## src/rtl/wb_slave_decoder.sv

```systemverilog
// wb_slave_decoder: registered single-master Wishbone decoder with per-slave address windows and a response watchdog.
module wb_slave_decoder #(
    parameter int                         NUM_SLAVES = 4,
    parameter logic [32*NUM_SLAVES-1:0]   SLAVE_ADDR = {32'h0003_0000, 32'h0002_0000, 32'h0001_0000, 32'h0000_0000},
    parameter logic [32*NUM_SLAVES-1:0]   SLAVE_MASK = {4{32'hFFFF_0000}},
    parameter int                         TIMEOUT    = 255
) (
    input  logic                         wb_clk_i,
    input  logic                         wb_rst_i,
    input  logic                         wbm_cyc_i,
    input  logic                         wbm_stb_i,
    input  logic                         wbm_we_i,
    input  logic [3:0]                   wbm_sel_i,
    input  logic [31:0]                  wbm_adr_i,
    input  logic [31:0]                  wbm_dat_i,
    output logic [31:0]                  wbm_dat_o,
    output logic                         wbm_ack_o,
    output logic                         wbm_err_o,
    output logic [NUM_SLAVES-1:0]        wbs_cyc_o,
    output logic [NUM_SLAVES-1:0]        wbs_stb_o,
    output logic                         wbs_we_o,
    output logic [3:0]                   wbs_sel_o,
    output logic [31:0]                  wbs_adr_o,
    output logic [31:0]                  wbs_dat_o,
    input  logic [32*NUM_SLAVES-1:0]     wbs_dat_i,
    input  logic [NUM_SLAVES-1:0]        wbs_ack_i,
    input  logic [NUM_SLAVES-1:0]        wbs_err_i
);
    typedef enum logic [1:0] {IDLE, WAIT, RESP} state_t;
    localparam logic [15:0] LAST = 16'(TIMEOUT - 1);
    state_t                 state, state_n;
    logic [NUM_SLAVES-1:0]  dec;
    logic [31:0]            rd_mux, rd_cap;
    logic [15:0]            cnt;
    logic                   req, sel_ack, sel_err, expired, resp_err;

    assign req       = wbm_cyc_i & wbm_stb_i;
    assign sel_ack   = |(wbs_ack_i & wbs_cyc_o);
    assign sel_err   = |(wbs_err_i & wbs_cyc_o);
    assign expired   = cnt == LAST;
    assign wbs_stb_o = wbs_cyc_o;

    // Scanning downwards lets the lowest matching index overwrite the others.
    always_comb begin
        dec    = '0;
        rd_mux = '0;
        for (int i = NUM_SLAVES - 1; i >= 0; i--) begin
            if ((wbm_adr_i & SLAVE_MASK[32*i +: 32]) == SLAVE_ADDR[32*i +: 32]) begin
                dec    = '0;
                dec[i] = 1'b1;
            end
            if (wbs_cyc_o[i]) rd_mux = rd_mux | wbs_dat_i[32*i +: 32];
        end
    end

    always_comb begin
        state_n = state;
        case (state)
            IDLE:    state_n = req ? (|dec ? WAIT : RESP) : IDLE;
            WAIT:    state_n = !wbm_cyc_i ? IDLE : (sel_ack | sel_err | expired) ? RESP : WAIT;
            default: state_n = IDLE;
        endcase
    end

    always_ff @(posedge wb_clk_i) begin
        state <= wb_rst_i ? IDLE : state_n;
    end

    always_ff @(posedge wb_clk_i) begin
        if (wb_rst_i) begin
            wbm_dat_o <= '0;
            wbm_ack_o <= 1'b0;
            wbm_err_o <= 1'b0;
            wbs_cyc_o <= '0;
            wbs_we_o  <= 1'b0;
            wbs_sel_o <= '0;
            wbs_adr_o <= '0;
            wbs_dat_o <= '0;
            rd_cap    <= '0;
            resp_err  <= 1'b0;
            cnt       <= '0;
        end else begin
            wbm_ack_o <= 1'b0;
            wbm_err_o <= 1'b0;
            case (state)
                IDLE: if (req) begin
                    wbs_adr_o <= wbm_adr_i;
                    wbs_dat_o <= wbm_dat_i;
                    wbs_sel_o <= wbm_sel_i;
                    wbs_we_o  <= wbm_we_i;
                    wbs_cyc_o <= dec;
                    resp_err  <= ~|dec;
                    cnt       <= '0;
                end
                WAIT: begin
                    cnt      <= (cnt == 16'hFFFF) ? cnt : cnt + 16'd1;
                    resp_err <= sel_err | ~sel_ack;
                    rd_cap   <= rd_mux;
                    if (state_n != WAIT) wbs_cyc_o <= '0;
                end
                RESP: begin
                    wbm_ack_o <= ~resp_err;
                    wbm_err_o <= resp_err;
                    wbm_dat_o <= (resp_err | wbs_we_o) ? 32'h0 : rd_cap;
                end
                default: wbs_cyc_o <= '0;
            endcase
        end
    end
endmodule
```

## config.mk

```make
export PLATFORM = asap7
export DESIGN_NAME = wb_slave_decoder
export DESIGN_NICKNAME = d
export VERILOG_FILES = /design/src/rtl/wb_slave_decoder.sv
export SDC_FILE = /design/constraint.sdc
export NUM_CORES = 1
export LEC_CHECK = 0
export ABC_CLOCK_PERIOD_IN_PS = 730
export BUFFER_PORTS_ARGS = -buffer_cell BUFx2_ASAP7_75t_R
export CAP_MARGIN = 20
export CORE_MARGIN = 0.5
export CORE_UTILIZATION = 55
export CORNER = WC
export DETAILED_ROUTE_END_ITERATION = 10
export PLACE_DENSITY = 0.89
export SETUP_SLACK_MARGIN = 20.0
export SLEW_MARGIN = 20
export SYNTH_ARGS = -nofsm -noshare
export SYNTH_HDL_FRONTEND = slang
export SYNTH_SLANG_ARGS = --single-unit
```

## constraint.sdc

```tcl
# times in ps, capacitances in fF
create_clock -name wb_clk_i -period 730 [get_ports wb_clk_i]
set_input_delay 73 -clock wb_clk_i [delete_from_list [all_inputs] [get_ports wb_clk_i]]
set_output_delay 73 -clock wb_clk_i [all_outputs]
set_load 1 [all_outputs]
```

## asap7_excerpts/config.mk

```make
# From asap7/config.mk (excerpt)
# The design's config.mk overrides what is set with ?=.
export DONT_USE_CELLS          = *x1p*_ASAP7* *xp*_ASAP7*
export DONT_USE_CELLS          += SDF* ICG*
export IO_PLACER_H             ?= M4
export IO_PLACER_V             ?= M5
export MIN_ROUTING_LAYER       ?= M2
export MIN_CLK_ROUTING_LAYER   ?= M4
export MAX_ROUTING_LAYER       ?= M7
```

## asap7_excerpts/tech.lef

```lef
# From asap7/lef/asap7_tech_1x_201209.lef (excerpt)
LAYER M1
  TYPE ROUTING ;
  DIRECTION VERTICAL ;
  PITCH 0.036 ;
  WIDTH 0.018 ;
END M1
LAYER M2
  TYPE ROUTING ;
  DIRECTION HORIZONTAL ;
  WIDTH 0.018 ;
  PITCH 0.045 0.036 ;
END M2
LAYER M3
  TYPE ROUTING ;
  DIRECTION VERTICAL ;
  PITCH 0.036 ;
  WIDTH 0.018 ;
END M3
LAYER M4
  TYPE ROUTING ;
  DIRECTION HORIZONTAL ;
  PITCH 0.048 ;
  WIDTH 0.024 ;
END M4
LAYER M5
  TYPE ROUTING ;
  DIRECTION VERTICAL ;
  PITCH 0.048 ;
  WIDTH 0.024 ;
END M5
LAYER M6
  TYPE ROUTING ;
  DIRECTION HORIZONTAL ;
  PITCH 0.064 ;
  WIDTH 0.032 ;
END M6
LAYER M7
  TYPE ROUTING ;
  DIRECTION VERTICAL ;
  PITCH 0.064 ;
  WIDTH 0.032 ;
  TYPE ROUTING ;
  DIRECTION VERTICAL ;
END M7
# From asap7/lef/asap7sc7p5t_28_R_1x_220121a.lef (excerpt)
SITE asap7sc7p5t
  CLASS CORE ;
  SIZE 0.054 BY 0.270 ;
END asap7sc7p5t
```

## asap7_excerpts/setRC.tcl

```tcl
# From asap7/setRC.tcl (excerpt)
# kohm/um and fF/um, for estimates until the routed wires are extracted.
set_layer_rc -layer M2 -resistance 4.62311E-02 -capacitance 1.84542E-01
set_layer_rc -layer M3 -resistance 3.63251E-02 -capacitance 1.53955E-01
set_layer_rc -layer M4 -resistance 2.03083E-02 -capacitance 1.89434E-01
set_layer_rc -layer M5 -resistance 1.93005E-02 -capacitance 1.71593E-01
set_layer_rc -layer M6 -resistance 1.18619E-02 -capacitance 1.76146E-01
set_layer_rc -layer M7 -resistance 1.25311E-02 -capacitance 1.47030E-01
set_wire_rc -signal -resistance 3.23151E-02 -capacitance 1.73323E-01
set_wire_rc -clock -resistance 5.13971E-02 -capacitance 1.44549E-01
```

## asap7_excerpts/cells.lib

```liberty
/* Excerpt of the cell library that the flow read, with its values unchanged. It holds, for a
   selection of cell families, the type with the most instances after synthesis of the first run.
   Some cells of the worst setup path after layout of the first run are included. Some of that
   path's arcs have their delay table, in full. Units and nominal conditions, the same in each file,
   are given once. Everything else is left out. */
/* asap7/lib/NLDM/asap7sc7p5t_INVBUF_RVT_SS_nldm_220122.lib.gz */
library (asap7sc7p5t_INVBUF_RVT_SS_nldm_211120) {
  delay_model : table_lookup;
  capacitive_load_unit (1,ff);
  leakage_power_unit : "1pW";
  time_unit : "1ps";
  voltage_unit : "1V";
  input_threshold_pct_fall : 50;
  input_threshold_pct_rise : 50;
  nom_temperature : 100;
  nom_voltage : 0.63;
  output_threshold_pct_fall : 50;
  output_threshold_pct_rise : 50;
  slew_lower_threshold_pct_fall : 10;
  slew_lower_threshold_pct_rise : 10;
  slew_upper_threshold_pct_fall : 90;
  slew_upper_threshold_pct_rise : 90;
  operating_conditions (PVT_0P63V_100C) {
    process : 1;
    temperature : 100;
    voltage : 0.63;
  }
  lu_table_template (delay_template_7x7_x1) {
    variable_1 : input_net_transition;
    variable_2 : total_output_net_capacitance;
  }
  cell (BUFx2_ASAP7_75t_R) {
    area : 0.0729;
    leakage_power () {
      value : 1885.9;
    }
    pin (Y) {
      direction : output;
      function : "A";
      max_capacitance : 92.16;
      timing () {
        related_pin : "A";
        timing_sense : positive_unate;
        timing_type : combinational;
        cell_rise (delay_template_7x7_x1) {
          index_1 ("5, 10, 20, 40, 80, 160, 320");
          index_2 ("1.44, 2.88, 5.76, 11.52, 23.04, 46.08, 92.16");
          values ( \
            "24.4071, 29.7048, 39.3654, 58.0474, 95.0163, 168.819, 316.285", \
            "26.3042, 31.6256, 41.1868, 59.9505, 96.839, 170.67, 318.201", \
            "29.897, 35.1704, 44.8399, 63.53, 100.531, 174.337, 321.807", \
            "36.702, 41.9959, 51.6744, 70.2806, 107.291, 181.112, 328.579", \
            "46.8935, 52.3365, 62.1418, 80.8792, 117.768, 191.583, 339.081", \
            "60.9308, 66.7068, 76.5867, 95.437, 132.318, 205.994, 353.48", \
            "79.8397, 86.3696, 96.8407, 115.442, 152.355, 226.391, 373.977" \
          );
        }
      }
    }
    pin (A) {
      direction : input;
      capacitance : 0.5065;
    }
  }
  cell (INVx1_ASAP7_75t_R) {
    area : 0.04374;
    leakage_power () {
      value : 707.158;
    }
    pin (Y) {
      direction : output;
      function : "!A";
      max_capacitance : 46.08;
      timing () {
        related_pin : "A";
        timing_sense : negative_unate;
        timing_type : combinational;
        cell_rise (delay_template_7x7_x1) {
          index_1 ("5, 10, 20, 40, 80, 160, 320");
          index_2 ("0.72, 1.44, 2.88, 5.76, 11.52, 23.04, 46.08");
          values ( \
            "9.93603, 14.6233, 23.8787, 42.3144, 79.1168, 152.711, 299.817", \
            "11.7055, 16.4251, 25.6911, 44.1006, 80.8881, 154.471, 301.598", \
            "15.21, 20.0288, 29.3156, 47.7034, 84.4857, 158.116, 305.027", \
            "20.1677, 26.8262, 36.9058, 55.3468, 92.0173, 165.379, 312.396", \
            "26.7299, 36.0015, 49.924, 70.5385, 107.323, 180.453, 327.172", \
            "35.0102, 47.861, 67.3146, 96.2208, 137.845, 211.234, 357.597", \
            "45.5214, 63.2034, 89.6068, 130.32, 188.379, 272.288, 419.513" \
          );
        }
      }
    }
    pin (A) {
      direction : input;
      capacitance : 0.578766;
    }
  }
}
/* asap7/lib/NLDM/asap7sc7p5t_SEQ_RVT_SS_nldm_220123.lib */
library (asap7sc7p5t_SEQ_RVT_SS_nldm_220123) {
  lu_table_template (delay_template_7x7) {
    variable_1 : input_net_transition;
    variable_2 : total_output_net_capacitance;
  }
  cell (DFFHQNx1_ASAP7_75t_R) {
    area : 0.2916;
    leakage_power () {
      value : 3148.24;
    }
    pin (QN) {
      direction : output;
      function : "IQN";
      max_capacitance : 46.08;
      timing () {
        related_pin : "CLK";
        timing_sense : non_unate;
        timing_type : rising_edge;
        cell_fall (delay_template_7x7) {
          index_1 ("5, 10, 20, 40, 80, 160, 320");
          index_2 ("0.72, 1.44, 2.88, 5.76, 11.52, 23.04, 46.08");
          values ( \
            "68.9433, 77.2515, 90.3294, 109.369, 140.568, 197.644, 309.42", \
            "70.7562, 79.0601, 92.1511, 111.196, 142.39, 199.458, 311.233", \
            "74.375, 82.6789, 95.7604, 114.813, 145.952, 203.077, 314.854", \
            "81.2066, 89.5065, 102.591, 121.647, 152.842, 209.916, 321.694", \
            "91.8459, 100.137, 113.216, 132.27, 163.476, 220.554, 332.333", \
            "106.723, 115.02, 128.135, 147.19, 178.431, 235.508, 347.295", \
            "127.73, 135.986, 149.019, 168.13, 199.333, 256.593, 368.331" \
          );
        }
      }
    }
    pin (CLK) {
      direction : input;
      capacitance : 0.446638;
    }
    pin (D) {
      direction : input;
      capacitance : 0.524726;
    }
    ff (IQN,IQNN) {
      clocked_on : "CLK";
      next_state : "!D";
    }
  }
}
```

Yosys cells after proc, flatten, opt, wreduce, memory -nomap -nowiden
Cells that the tools add are included.
{"block": "word_totals", "output_inout_bits": 111, "regBits": 158}
{"block": "op_classes", "n_eq_ne": 11, "bitwise_logic": 13, "mux": 22, "addsub": 1, "reduce_logical": 12}
{"op": "32-bit 2-to-1 mux", "count": 5}
{"op": "32-bit bitwise OR", "count": 3}
{"op": "16-bit by 2-bit == test with 1-bit output, second input constant", "count": 2}
{"op": "32-bit zero test", "count": 1}
{"op": "16-bit 2-to-1 mux", "count": 2}
{"op": "16-bit case mux with 2 select lines", "count": 1}
{"op": "4-bit 2-to-1 mux", "count": 6}
{"op": "16-bit by 1-bit adder with 16-bit output, second input constant", "count": 1}
{"op": "16-bit by 1-bit == test with 1-bit output, second input constant", "count": 1}
{"op": "16-bit == test, second input constant", "count": 1}
{"op": "16-bit by 8-bit == test with 1-bit output, second input constant", "count": 1}
{"op": "4-bit case mux with 3 select lines", "count": 1}
{"op": "4-bit OR reduction", "count": 3}
{"op": "4-bit AND", "count": 2}
{"op": "2-bit 2-to-1 mux", "count": 4}
{"op": "2-bit inequality test, second input constant", "count": 3}
{"op": "3-bit AND reduction", "count": 2}
{"op": "1-bit bitwise OR", "count": 4}
{"op": "2-bit case mux with 2 select lines", "count": 1}
{"op": "2-bit AND reduction", "count": 2}
{"op": "1-bit NOT", "count": 3}
{"op": "2-bit by 1-bit == test with 1-bit output, second input constant", "count": 1}
{"op": "2-bit == test, second input constant", "count": 1}
{"op": "2-bit zero test", "count": 1}
{"op": "other kinds (7)", "count": 7}

Logic depth before layout (Yosys ltp)
Gate-level depths: netlist of the first run.
{"block": "depth", "depth_word": 12, "mapped_depth": 7}

Worst setup path before layout of the first run
Ideal clock, no wire load.
{"block": "synth_timing", "kind": "register -> register", "from": "reg cnt[10]", "to": "reg cnt[11]", "path_stages_with_launch": 7, "path_slack_ps": 289.6, "synth_period_minus_slack_ps": 440.4, "t_arrival_ps": 410.4, "cell_sequence": "DFFHQNx1 OR4x2 NOR3x2 AO31x2 OR4x2 OR5x1 NAND2x1"}
{"block": "synth_between", "elab_chain_len": 3, "word_cells_on_any_way": 6, "cone_classes": "add/sub (1); eq/ne (2); mux (2); reduce/logical (1)"}
{"element": "start: declaration", "line": "34", "source": "logic [15:0] cnt;"}
{"element": "start signal: assignment", "line": "96", "source": "cnt <= (cnt == 16'hFFFF) ? cnt : cnt + 16'd1;"}
{"element": "16-bit by 1-bit adder with 16-bit output / 16-bit == test (equally long branches)", "line": "96"}
{"element": "16-bit 2-to-1 mux / 2-bit inequality test (equally long branches)"}
{"element": "16-bit case mux with 2 select lines / 3-bit AND reduction (equally long branches)"}
Parallel ways exist; a longest one is shown, timed or not. The select of a mux whose other input is x is not followed.
A chain may end at the register's enable or synchronous reset.

Final worst setup path of the first run
{"block": "layout_timing", "from": "reg wbs_cyc_o[0]", "to": "out wbs_cyc_o[0]"}
{"element": "start: declaration", "line": "19", "source": "output logic [NUM_SLAVES-1:0] wbs_cyc_o,"}
{"element": "start signal: assignment", "line": "74", "source": "wbs_cyc_o <= '0;"}
{"element": "start signal: assignment", "line": "91", "source": "wbs_cyc_o <= dec;"}
{"element": "start signal: assignment", "line": "99", "source": "if (state_n != WAIT) wbs_cyc_o <= '0;"}
No word-level cell between the ends.

Cells and area after synthesis of the first run, for the excerpt's cell types
{"cell": "BUFx2", "count": 162, "total_area_um2": 11.810}
{"cell": "DFFHQNx1", "count": 158, "total_area_um2": 46.073}
{"cell": "INVx1", "count": 119, "total_area_um2": 5.205}
{"cell": "types not in the excerpt (28)", "count": 419, "total_area_um2": 46.787}
{"cell": "all cells", "count": 858, "total_area_um2": 109.875}

Worst setup path after layout of the first run, arc by arc
Extracted parasitics: loads include the wires, and delays are computed at the effective capacitance, not at the whole load.
{"block": "layout_path_start", "kind": "register -> output", "launch_clock_arrival_ps": 122.5}
{"cell": "DFFHQNx1", "arc": "CLK to QN", "edge_in_out": "rise to fall", "input_wire_delay_ps": 0.0, "in_slew_ps": 24.6, "fanout": 2, "output_load_fF": 1.72, "cell_delay_ps": 86.8, "out_arrival_ps": 209.3}
{"cell": "INVx1", "arc": "A to Y", "edge_in_out": "fall to rise", "input_wire_delay_ps": 0.0, "in_slew_ps": 43.4, "fanout": 5, "output_load_fF": 2.93, "cell_delay_ps": 38.2, "out_arrival_ps": 247.5}
{"cell": "BUFx2", "arc": "A to Y", "edge_in_out": "rise to rise", "input_wire_delay_ps": 0.4, "in_slew_ps": 51.6, "fanout": 32, "output_load_fF": 19.45, "cell_delay_ps": 92.6, "out_arrival_ps": 340.6}
{"cell": "BUFx2", "arc": "A to Y", "edge_in_out": "rise to rise", "input_wire_delay_ps": 12.1, "in_slew_ps": 159.8, "fanout": 1, "output_load_fF": 1.11, "cell_delay_ps": 59.6, "out_arrival_ps": 412.2}
{"block": "layout_capture", "t_arrival_ps": 412.3, "required_time_ps": 657.0, "path_slack_ps": 244.7}

==> qor.yml, run 1 <==
result_of_the_run: "completed"
cts_tree: "built"
drt_first_pass_iters: 4
grt_overflow: 0
die_h_um: 15.1
antenna_violating_nets_post_route: 0
async_flop_share_pct: 0
num-nets-final: 1255
rsz_0062_raised_after_global_routing: "no"
dp_hpwl_mm: 1.68
synth_top_area_share_pct: 41.9
proportion_of_synthesized_chip_area_in_sequential_cells_pct: 41.9
capture_instance_of_the_worst_register_to_register_path: "wbs_dat_o[26]$_SDFFE_PP0P_"
ys.flop_type: "DFFHQNx1"
finalClockSkew_ps: 8.01
drc_errors: 0
worst_hold_path_type: "in -> reg"
ctsRootBufferMaster: "BUFx4"
die_width_um: 15.1
timing.final.crit_period_ps: 485
synthesis.yosys.warnings: 1
fmax_mhz: 2060
die_area_um2: 229
multiInputGateArea_um2: 46.7
io_buffers: 319
cp-end-kind: "output port"
critical_path_required_ps: 657
mappedNetlistArea_um2: 110
clock_tree.htree_level_count: 4
drv_slew: 0
worst_setup_hold_path_clk_slew_ps: 25
start_kind: "register"
holdPathStages: 3
postRouteWirelength_mm: 2.31
syn_area_per_cell_um2: 0.128
finalPower_mw: 0.450
worstHoldStart: "wbm_cyc_i"
worstPathArrival_ps: 412
io-pin-count: 320
relSlewSlack_pct: 25.1
worst_r2r_startpoint: "state[0]$_SDFF_PP0_"
core_util_final_pct: 66.9
via_count: 8212
most-common-layout-cells: "325 x BUFx2, 158 x DFFHQNx1, 118 x INVx1, 107 x OA211x2, 73 x OR2x2"
path_max_fanout: 32
tritoncts_num_sinks: 158
globalplace.congestion: 0.559
fin_tns_setup_ps: 0
final_layout_fill_cell_count: 985
power_per_cell_area_nw_per_um2: 3400
layout-drive-gt1-share_pct: 53.9
synth_area_leaders: "DFFHQNx1 42%, OA211x2 11%, BUFx2 11%"
synth.distinct_cells: 31
diodes: 0
postSynthRegisterBits: 158
globalRouteTotalUtil_pct: 12.1
maximum_number_of_pins_on_one_net_before_global_route_repair: 74
r2r_cells: 5
first_pass_grt_wire_length_mm: 3.66
wl_per_cell_um: 1.99
via_count_of_the_first_global_routing_pass: 8025
final_min_period_over_clock_period_pct: 66.5
fin_worst_hold_slack_ps: 20.7
core_area_um2: 198
maxCapViolations: 0
hold_viol_final: 0
ir_worst_vdd_uv: 1740
cts.path.max_buffers: 2
drt_first_iter_violations: 243
cts-buffers-inserted: 17
type_of_the_setup_path_with_the_least_slack: "reg -> out"
post-synth-top-area-cell: "DFFHQNx1"
worst_skew_pair.late_latency_ps: 123
floorplan.initialDensity_pct: 55.5
drt-vias-per-instance: 7.06
rows: 52
final_common_cell: "BUFx2"
postSynthCellCount: 858
worstHoldEndpoint: "state[1]$_SDFF_PP0_"
final-seq-area_um2: 46.1
net_count_synth: 1067
report.final.setup_viol: 0
regToRegSetupSlack_ps: 255
area.growth.synth_to_final_pct: 20.5
leakagePower_nw: 1750
worstMarginPinSlew_ps: 240
-- worst max-delay path, cell delays in order, from the launching register on --
cell and delay [ps]:
DFFHQNx1 87, INVx1 38, BUFx2 93, BUFx2 60
-- synthesized netlist by cell type, types with 2 or more instances --
| master | instances |
|---|---|
| NAND2x1 | 39 |
| AOI21x1 | 4 |
| BUFx2 | 162 |
| INVx1 | 119 |
| OR2x2 | 73 |
| AO22x1 | 36 |
| AND3x1 | 10 |
| DFFHQNx1 | 158 |
| AND5x1 | 2 |
| OR3x1 | 7 |
| AND4x1 | 7 |
| AND2x2 | 10 |
| AO221x1 | 32 |
| OAI22x1 | 33 |
| OR4x2 | 3 |
| OA21x2 | 4 |
| OA211x2 | 107 |
| OR4x1 | 11 |
| OR5x1 | 2 |
| XOR2x2 | 3 |
| OAI21x1 | 9 |
| AO21x1 | 7 |
| NOR2x1 | 12 |
-- layer usage --
layer | wire length (µm) | part of all wire [%] | track usage [%]
M2 | 805 | 35 | 26.9
M3 | 1060 | 46 | 23.0
M4 | 372 | 16 | 6.28
M5 | 79 | 3.4 | 3.44
M6 | 0 | 0 | 0
M7 | 0 | 0 | 0
-- layout make-up --
class                   instances  area share (%)
inverters                     120            4.00
clock buffers                  20            3.12
repair buffers                332            18.7
multi-input cells             417            35.2
well taps                     104            2.29
clock inverters                12            1.90
flip-flops and latches        158            34.8
-- metrics by stage --
step	setup WS (ps)	cell area [µm²]	cells
floorplan	290	110	858
global placement	202	125	1128
detailed placement	194	125	1128
CTS	245	132	1161
global route	227	132	1163
finish	245	132	1163
-- worst max-delay path by stage --
| stage | from | endpoint | slack [ps] | depth (start not counted) |
|---|---|---|---|---|
| 2_1_floorplan | cnt[10]$_SDFFE_PP0P_ | cnt[11]$_SDFFE_PP0P_ | 290 | 6 |
| 3_3_place_gp | wb_rst_i | wbm_dat_o[29]$_SDFFE_PP0P_ | 202 | 6 |
| 3_5_place_dp | wb_rst_i | wbm_dat_o[11]$_SDFFE_PP0P_ | 194 | 6 |
| 4_1_cts | wbs_cyc_o[3]$_SDFFE_PP0P_ | wbs_cyc_o[3] | 245 | 3 |
| 5_1_grt | wbs_cyc_o[1]$_SDFFE_PP0P_ | wbs_cyc_o[1] | 227 | 3 |
| 6_report | wbs_cyc_o[0]$_SDFFE_PP0P_ | wbs_cyc_o[0] | 245 | 3 |
-- what timing repair did --
item / CTS / global route
hold buffers: 1 / 0
setup buffers: 0 / 0
hold endpoints to repair: 1 / 0
gates resized for setup: 0 / 0
-- registers in the layout, summed over array words and instances, names as in the netlist --
register,flops
rd_cap,32
wbm_dat_o,32
wbs_adr_o,32
wbs_dat_o,32
cnt,16
wbs_cyc_o,4
wbs_sel_o,4
state,2
resp_err,1
wbm_ack_o,1
wbm_err_o,1
wbs_we_o,1
-- power breakdown --
part           total (mW)  internal (mW)  leakage (nW)  switching [mW]
clock               0.189          0.102           110          0.0868
combinational      0.0492         0.0277          1230          0.0202
sequential          0.212          0.210           412         0.00187
total               0.450          0.340          1750           0.109
-- cells by family after synthesis --
| group | Yosys count | share of synthesized area [%] |
|---|---|---|
| AO/OA/AOI/OAI | 236 | 27.2 |
| XOR/XNOR | 4 | 0.584 |
| buffers and inverters | 283 | 15.6 |
| flip-flops | 158 | 41.9 |
| AND/OR/NAND/NOR | 177 | 14.7 |
No activity file was read; power rests on OpenSTA's default activity.
==> inputs of run 2 (changes only) <==
--- a/config.mk
+++ b/config.mk
@@ -5,14 +5,14 @@
 export SDC_FILE = /design/constraint.sdc
 export NUM_CORES = 1
 export LEC_CHECK = 0
-export ABC_CLOCK_PERIOD_IN_PS = 730
+export ABC_CLOCK_PERIOD_IN_PS = 400
 export BUFFER_PORTS_ARGS = -buffer_cell BUFx2_ASAP7_75t_R
 export CAP_MARGIN = 20
 export CORE_MARGIN = 0.5
-export CORE_UTILIZATION = 55
+export CORE_UTILIZATION = 46
 export CORNER = WC
 export DETAILED_ROUTE_END_ITERATION = 10
-export PLACE_DENSITY = 0.89
+export PLACE_DENSITY = 0.8
 export SETUP_SLACK_MARGIN = 20.0
 export SLEW_MARGIN = 20
 export SYNTH_ARGS = -nofsm -noshare
==> constraint.sdc (replaced) <==
# times in ps, capacitances in fF
create_clock -name wb_clk_i -period 400 [get_ports wb_clk_i]
set_input_delay 40 -clock wb_clk_i [delete_from_list [all_inputs] [get_ports wb_clk_i]]
set_output_delay 40 -clock wb_clk_i [all_outputs]
set_load 1 [all_outputs]
==> qor.yml, run 2 (synthesis gave the netlist of run 1 again) <==
result_of_the_run: "completed"
floorplan.initialDensity_pct: 46.4
globalRouteTotalUtil_pct: 11.1
final-seq-area_um2: 46.1
worstPathArrival_ps: 502
drt_first_pass_iters: 5
relSlewSlack_pct: 28.8
postRouteWirelength_mm: 2.67
io-pin-count: 320
worstMarginPinSlew_ps: 228
num-nets-final: 1414
timing.final.crit_period_ps: 389
tritoncts_num_sinks: 158
power_per_cell_area_nw_per_um2: 5870
die_area_um2: 271
hold_viol_final: 0
antenna_violating_nets_post_route: 0
rsz_0062_raised_after_global_routing: "yes"
worst_hold_path_type: "in -> reg"
drt_first_iter_violations: 220
drc_errors: 0
wl_per_cell_um: 2.01
via_count: 9183
fin_tns_setup_ps: 0
most-common-layout-cells: "469 x BUFx2, 158 x DFFHQNx1, 114 x INVx1, 107 x OA211x2, 73 x OR2x2"
worst_setup_hold_path_clk_slew_ps: 24
multiInputGateArea_um2: 46.7
cp-end-kind: "register"
critical_path_required_ps: 513
via_count_of_the_first_global_routing_pass: 8599
drt-vias-per-instance: 6.90
cpMostUsedCell: "BUFx3"
path_max_fanout: 18
wl_m3_mm: 1.23
cp_slowest_stage_delay_ps: 89
final_layout_fill_cell_count: 1073
layout-drive-gt1-share_pct: 60.5
start_kind: "register"
dp_hpwl_mm: 1.79
die_h_um: 16.5
ir_worst_vdd_uv: 2890
fmax_mhz: 2570
globalplace.congestion: 0.564
rows: 57
cts.path.max_buffers: 2
final_common_cell: "BUFx2"
path_cells: "INVx1 -> BUFx3 -> OR3x2 -> BUFx3 -> OR2x2 -> OA211x2"
cts-buffers-inserted: 17
worst_skew_pair.late_latency_ps: 123
type_of_the_setup_path_with_the_least_slack: "reg -> reg"
detail_route.wirelength.m2_um: 919
drv_slew: 0
ctsRootBufferMaster: "BUFx4"
first_pass_grt_wire_length_mm: 3.96
final_cell_count_no_fill: 1331
core_area_um2: 237
diodes: 0
report.final.setup_viol: 0
cts_tree: "built"
m4_length_um: 444
io_buffers: 319
dpl.cell_count: 1177
timing.critical_path.slowest_stage_cell: "DFFHQNx1"
maximum_number_of_pins_on_one_net_before_global_route_repair: 55
maxCapViolations: 0
grt_overflow: 0
die_width_um: 16.5
final_min_period_over_clock_period_pct: 97.3
finalClockSkew_ps: 7.87
area.growth.synth_to_final_pct: 32.0
clock_tree.htree_level_count: 4
leakagePower_nw: 1990
-- run 2: cell types whose count changed in the layout (fill, tap and decap cells not counted), moves of 3 or more --
cell	previous run	this run
BUFx2	325	469
INVx1	118	114
BUFx3	3	10
INVx2	1	5
CKINVDCx8	3	0
BUFx6f	0	8
-- run 2: what timing repair did --
action | 4_1_cts | 5_1_grt
endpoints found under the hold margin | 81 | 24
endpoints found under the setup margin | 37 | 89
cloned | 1 | 3
setup buffers | 5 | 9
pin swaps | 8 | 6
hold buffers | 80 | 25
resized for setup | 20 | 12
-- run 2: worst max-delay path: cells and delay by family, from the launching register on --
kind	cells	cell delay, ps
compound gates	1	54
simple gates	2	115
flops	1	89
buf+inv	3	116
-- run 2: path summary, 6_finish.rpt --
kind	startpoint	to	slack [ps]	cells past startpoint
setup reg to reg	state[0]$_SDFF_PP0_	wbs_sel_o[3]$_SDFFE_PP0P_	11	6
hold reg to reg	rd_cap[2]$_SDFFE_PP0P_	wbm_dat_o[2]$_SDFFE_PP0P_	73	1
setup / recovery	state[0]$_SDFF_PP0_	wbs_sel_o[3]$_SDFFE_PP0P_	11	6
hold / removal	wbs_dat_i[112]	rd_cap[16]$_SDFFE_PP0P_	8	3
-- run 2: per-stage QoR --
stage | cell area, µm² | total power [mW] | hold WS, ps | setup WS [ps] | util [%]
6_report | 145 | 0.852 | 7.76 | 10.6 | 61.2
5_1_grt | 145 | 0.872 | -0.544 | 1.57 | 61.2
4_1_cts | 142 | 0.848 | 0.126 | 8.31 | 59.9
3_5_place_dp | 129 | 0.488 | 77.7 | 6.54 | 54.3
3_3_place_gp | 129 | 0.487 | 77.0 | 11.4 | 54.3
2_1_floorplan | 110 | 0.455 | 68.5 | -32.9 | -
-- run 2: layer usage --
layer	global-route usage, %	vias to the layer above	share of wire, %
M7	0	-	0
M5	2.77	0	3.0
M2	25.1	4739	34
M6	0	0	0
M4	5.65	133	17
M3	21.3	765	46
M1	-	3546	-
-- run 2: final cells by class --
type	count	area share (%)
clock buffer	22	3.23
clock inverter	9	1.29
inverter	120	3.69
multi-input combinational	417	32.2
sequential	158	31.8
tap	114	2.29
timing repair buffer	491	25.6
-- run 2: power by group --
part | switching (mW) | internal [mW]
logic | 0.0422 | 0.0616
registers | 0.00356 | 0.383
clock network | 0.155 | 0.205
total | 0.200 | 0.650
==> inputs of run 3 (changes only) <==
--- a/config.mk
+++ b/config.mk
@@ -6,13 +6,13 @@
 export NUM_CORES = 1
 export LEC_CHECK = 0
 export ABC_CLOCK_PERIOD_IN_PS = 400
-export BUFFER_PORTS_ARGS = -buffer_cell BUFx2_ASAP7_75t_R
 export CAP_MARGIN = 20
 export CORE_MARGIN = 0.5
-export CORE_UTILIZATION = 46
+export CORE_UTILIZATION = 40
 export CORNER = WC
 export DETAILED_ROUTE_END_ITERATION = 10
-export PLACE_DENSITY = 0.8
+export DONT_BUFFER_PORTS = 1
+export PLACE_DENSITY = 0.61
 export SETUP_SLACK_MARGIN = 20.0
 export SLEW_MARGIN = 20
 export SYNTH_ARGS = -nofsm -noshare
==> qor.yml, run 3 (synthesis gave the netlist of run 1 again) <==
result_of_the_run: "completed"
final_layout_fill_cell_count: 1189
tritoncts_num_sinks: 158
timing.critical_path.slowest_stage_cell: "DFFHQNx1"
final-seq-area_um2: 46.1
switching_share_pct: 23.0
leakagePower_nw: 1760
maxCapViolations: 0
die_width_um: 17.6
cp_slowest_stage_delay_ps: 82
report.final.setup_viol: 0
hold_viol_final: 0
finalClockSkew_ps: 8.86
die_area_um2: 309
timing.final.crit_period_ps: 394
die_h_um: 17.6
via_count_of_the_first_global_routing_pass: 7510
path_buf_inv: 0
fmax_mhz: 2540
cp_num_cells: 6
layout-drive-gt1-share_pct: 54.8
rsz_0062_raised_after_global_routing: "yes"
relSlewSlack_pct: 62.7
cts-buffers-inserted: 17
timing.critical_path.max_delay_family: "simple AND/OR/NAND/NOR gates"
floorplan.initialDensity_pct: 40.4
cts.path.max_buffers: 2
p_seq_share_pct: 46.8
rows: 61
power_per_cell_area_nw_per_um2: 6160
core_util_final_pct: 49.3
most-common-layout-cells: "320 x BUFx2, 158 x DFFHQNx1, 116 x INVx1, 107 x OA211x2, 73 x OR2x2"
cellInternalPower_mw: 0.634
critical_path_required_ps: 500
diodes: 0
type_of_the_setup_path_with_the_least_slack: "reg -> reg"
num-nets-final: 1266
pwr-share-clk_pct: 42.5
io_buffers: 0
cp-end-kind: "register"
multiInputGateArea_um2: 46.7
worstMarginPinSlew_ps: 119
r2r_cells: 6
path_cells: "OR4x1 -> NOR2x1 -> AO31x2 -> OR4x2 -> OR5x1 -> OAI21x1"
antenna_violating_nets_post_route: 0
first_pass_grt_wire_length_mm: 3.59
holdPathStages: 3
cts_tree: "built"
worst_setup_hold_path_clk_slew_ps: 24
drt_first_pass_iters: 4
final_min_period_over_clock_period_pct: 98.4
detailedPlace.worstSlack_ps: 4.84
globalplace.congestion: 0.553
via_count: 8503
clock_tree.htree_level_count: 4
drv_slew: 0
combinationalPowerShare_pct: 10.7
drt_first_iter_violations: 194
core_area_um2: 272
worst_skew_pair.late_latency_ps: 126
final_common_cell: "BUFx2"
switchingPower_mw: 0.190
globalRouteTotalUtil_pct: 9.04
grt_overflow: 0
drc_errors: 0
drt-vias-per-instance: 7.14
area.growth.synth_to_final_pct: 22.0
ir_worst_vdd_uv: 3130
worstPathArrival_ps: 494
path_max_fanout: 6
regToRegSetupSlack_ps: 6
postRouteWirelength_mm: 2.54
maximum_number_of_pins_on_one_net_before_global_route_repair: 52
setup_slack_ps: 6.31
dp_hpwl_mm: 1.55
start_kind: "register"
worst_hold_path_type: "in -> reg"
wl_per_cell_um: 2.13
fin_worst_hold_slack_ps: 2.93
io-pin-count: 320
ctsRootBufferMaster: "BUFx4"
==> run 3: cell types whose count changed in the layout (fill, tap and decap cells not counted), moves of 2 or more <==
cell	change
INVx6	-2
CKINVDCx6p67	-2
INVx5	+2
BUFx4f	+4
BUFx2	-149
BUFx3	-3
INVx1	+2
INVx2	-2
BUFx6f	+2
==> run 3: through the flow <==
stage	power, mW	TNS [ps]	cell area, µm²	std cells
after CTS	0.815	0	125	1081
after global placement	0.449	0	106	864
after detailed placement	0.449	0	106	864
after global routing	0.845	-2.44	134	1191
final	0.825	0	134	1191
after floorplan	0.455	-83.1	110	858
==> run 3: timing repair <==
item / CTS / global route
endpoints found under the hold margin: 121 / 75
setup buffers: 5 / 3
hold buffers: 181 / 104
pin swaps: 3 / 56
resized for setup: 2 / 31
gates cloned: 0 / 3
setup endpoints to repair: 71 / 91
==> run 3: layout make-up <==
type / count / area share [%]
well taps: 122 / 2.65
repair buffers: 343 / 19.7
clock inverters: 8 / 0.903
flip-flops and latches: 158 / 34.4
inverters: 120 / 3.97
clock buffers: 23 / 3.51
multi-input cells: 417 / 34.9
==> run 3: routing by layer <==
layer / track usage (%) / wire [µm] / vias up
M1: - / - / 3250
M2: 20.8 / 934 / 4310
M3: 16.8 / 1140 / 770
M4: 4.34 / 368 / 171
M5: 2.69 / 100 / 2
M6: 0 / 0 / 0
M7: 0 / 0 / -
==> run 3: worst paths after layout <==
path,endpoint,startpoint
worst max-delay path,cnt[7]$_SDFFE_PP0P_,cnt[6]$_SDFFE_PP0P_
worst min-delay path,rd_cap[2]$_SDFFE_PP0P_,wbs_dat_i[34]
worst max register to register,cnt[7]$_SDFFE_PP0P_,cnt[6]$_SDFFE_PP0P_
worst min register to register,wbm_dat_o[27]$_SDFFE_PP0P_,rd_cap[27]$_SDFFE_PP0P_
==> run 3: power by group through the flow <==
stage	registers (mW)	clock network [mW]	logic, mW
floorplan	0.399	0	0.0560
global placement	0.399	0	0.0503
detailed placement	0.399	0	0.0503
CTS	0.386	0.356	0.0723
global route	0.387	0.366	0.0921
finish	0.387	0.351	0.0882
==> run 3: worst register-to-register path, stage delays in order (launching register included) <==
cell and delay, ps:
DFFHQNx1 82, OR4x1 47, NOR2x1 31, AO31x2 40
OR4x2 80, OR5x1 75, OAI21x1 15
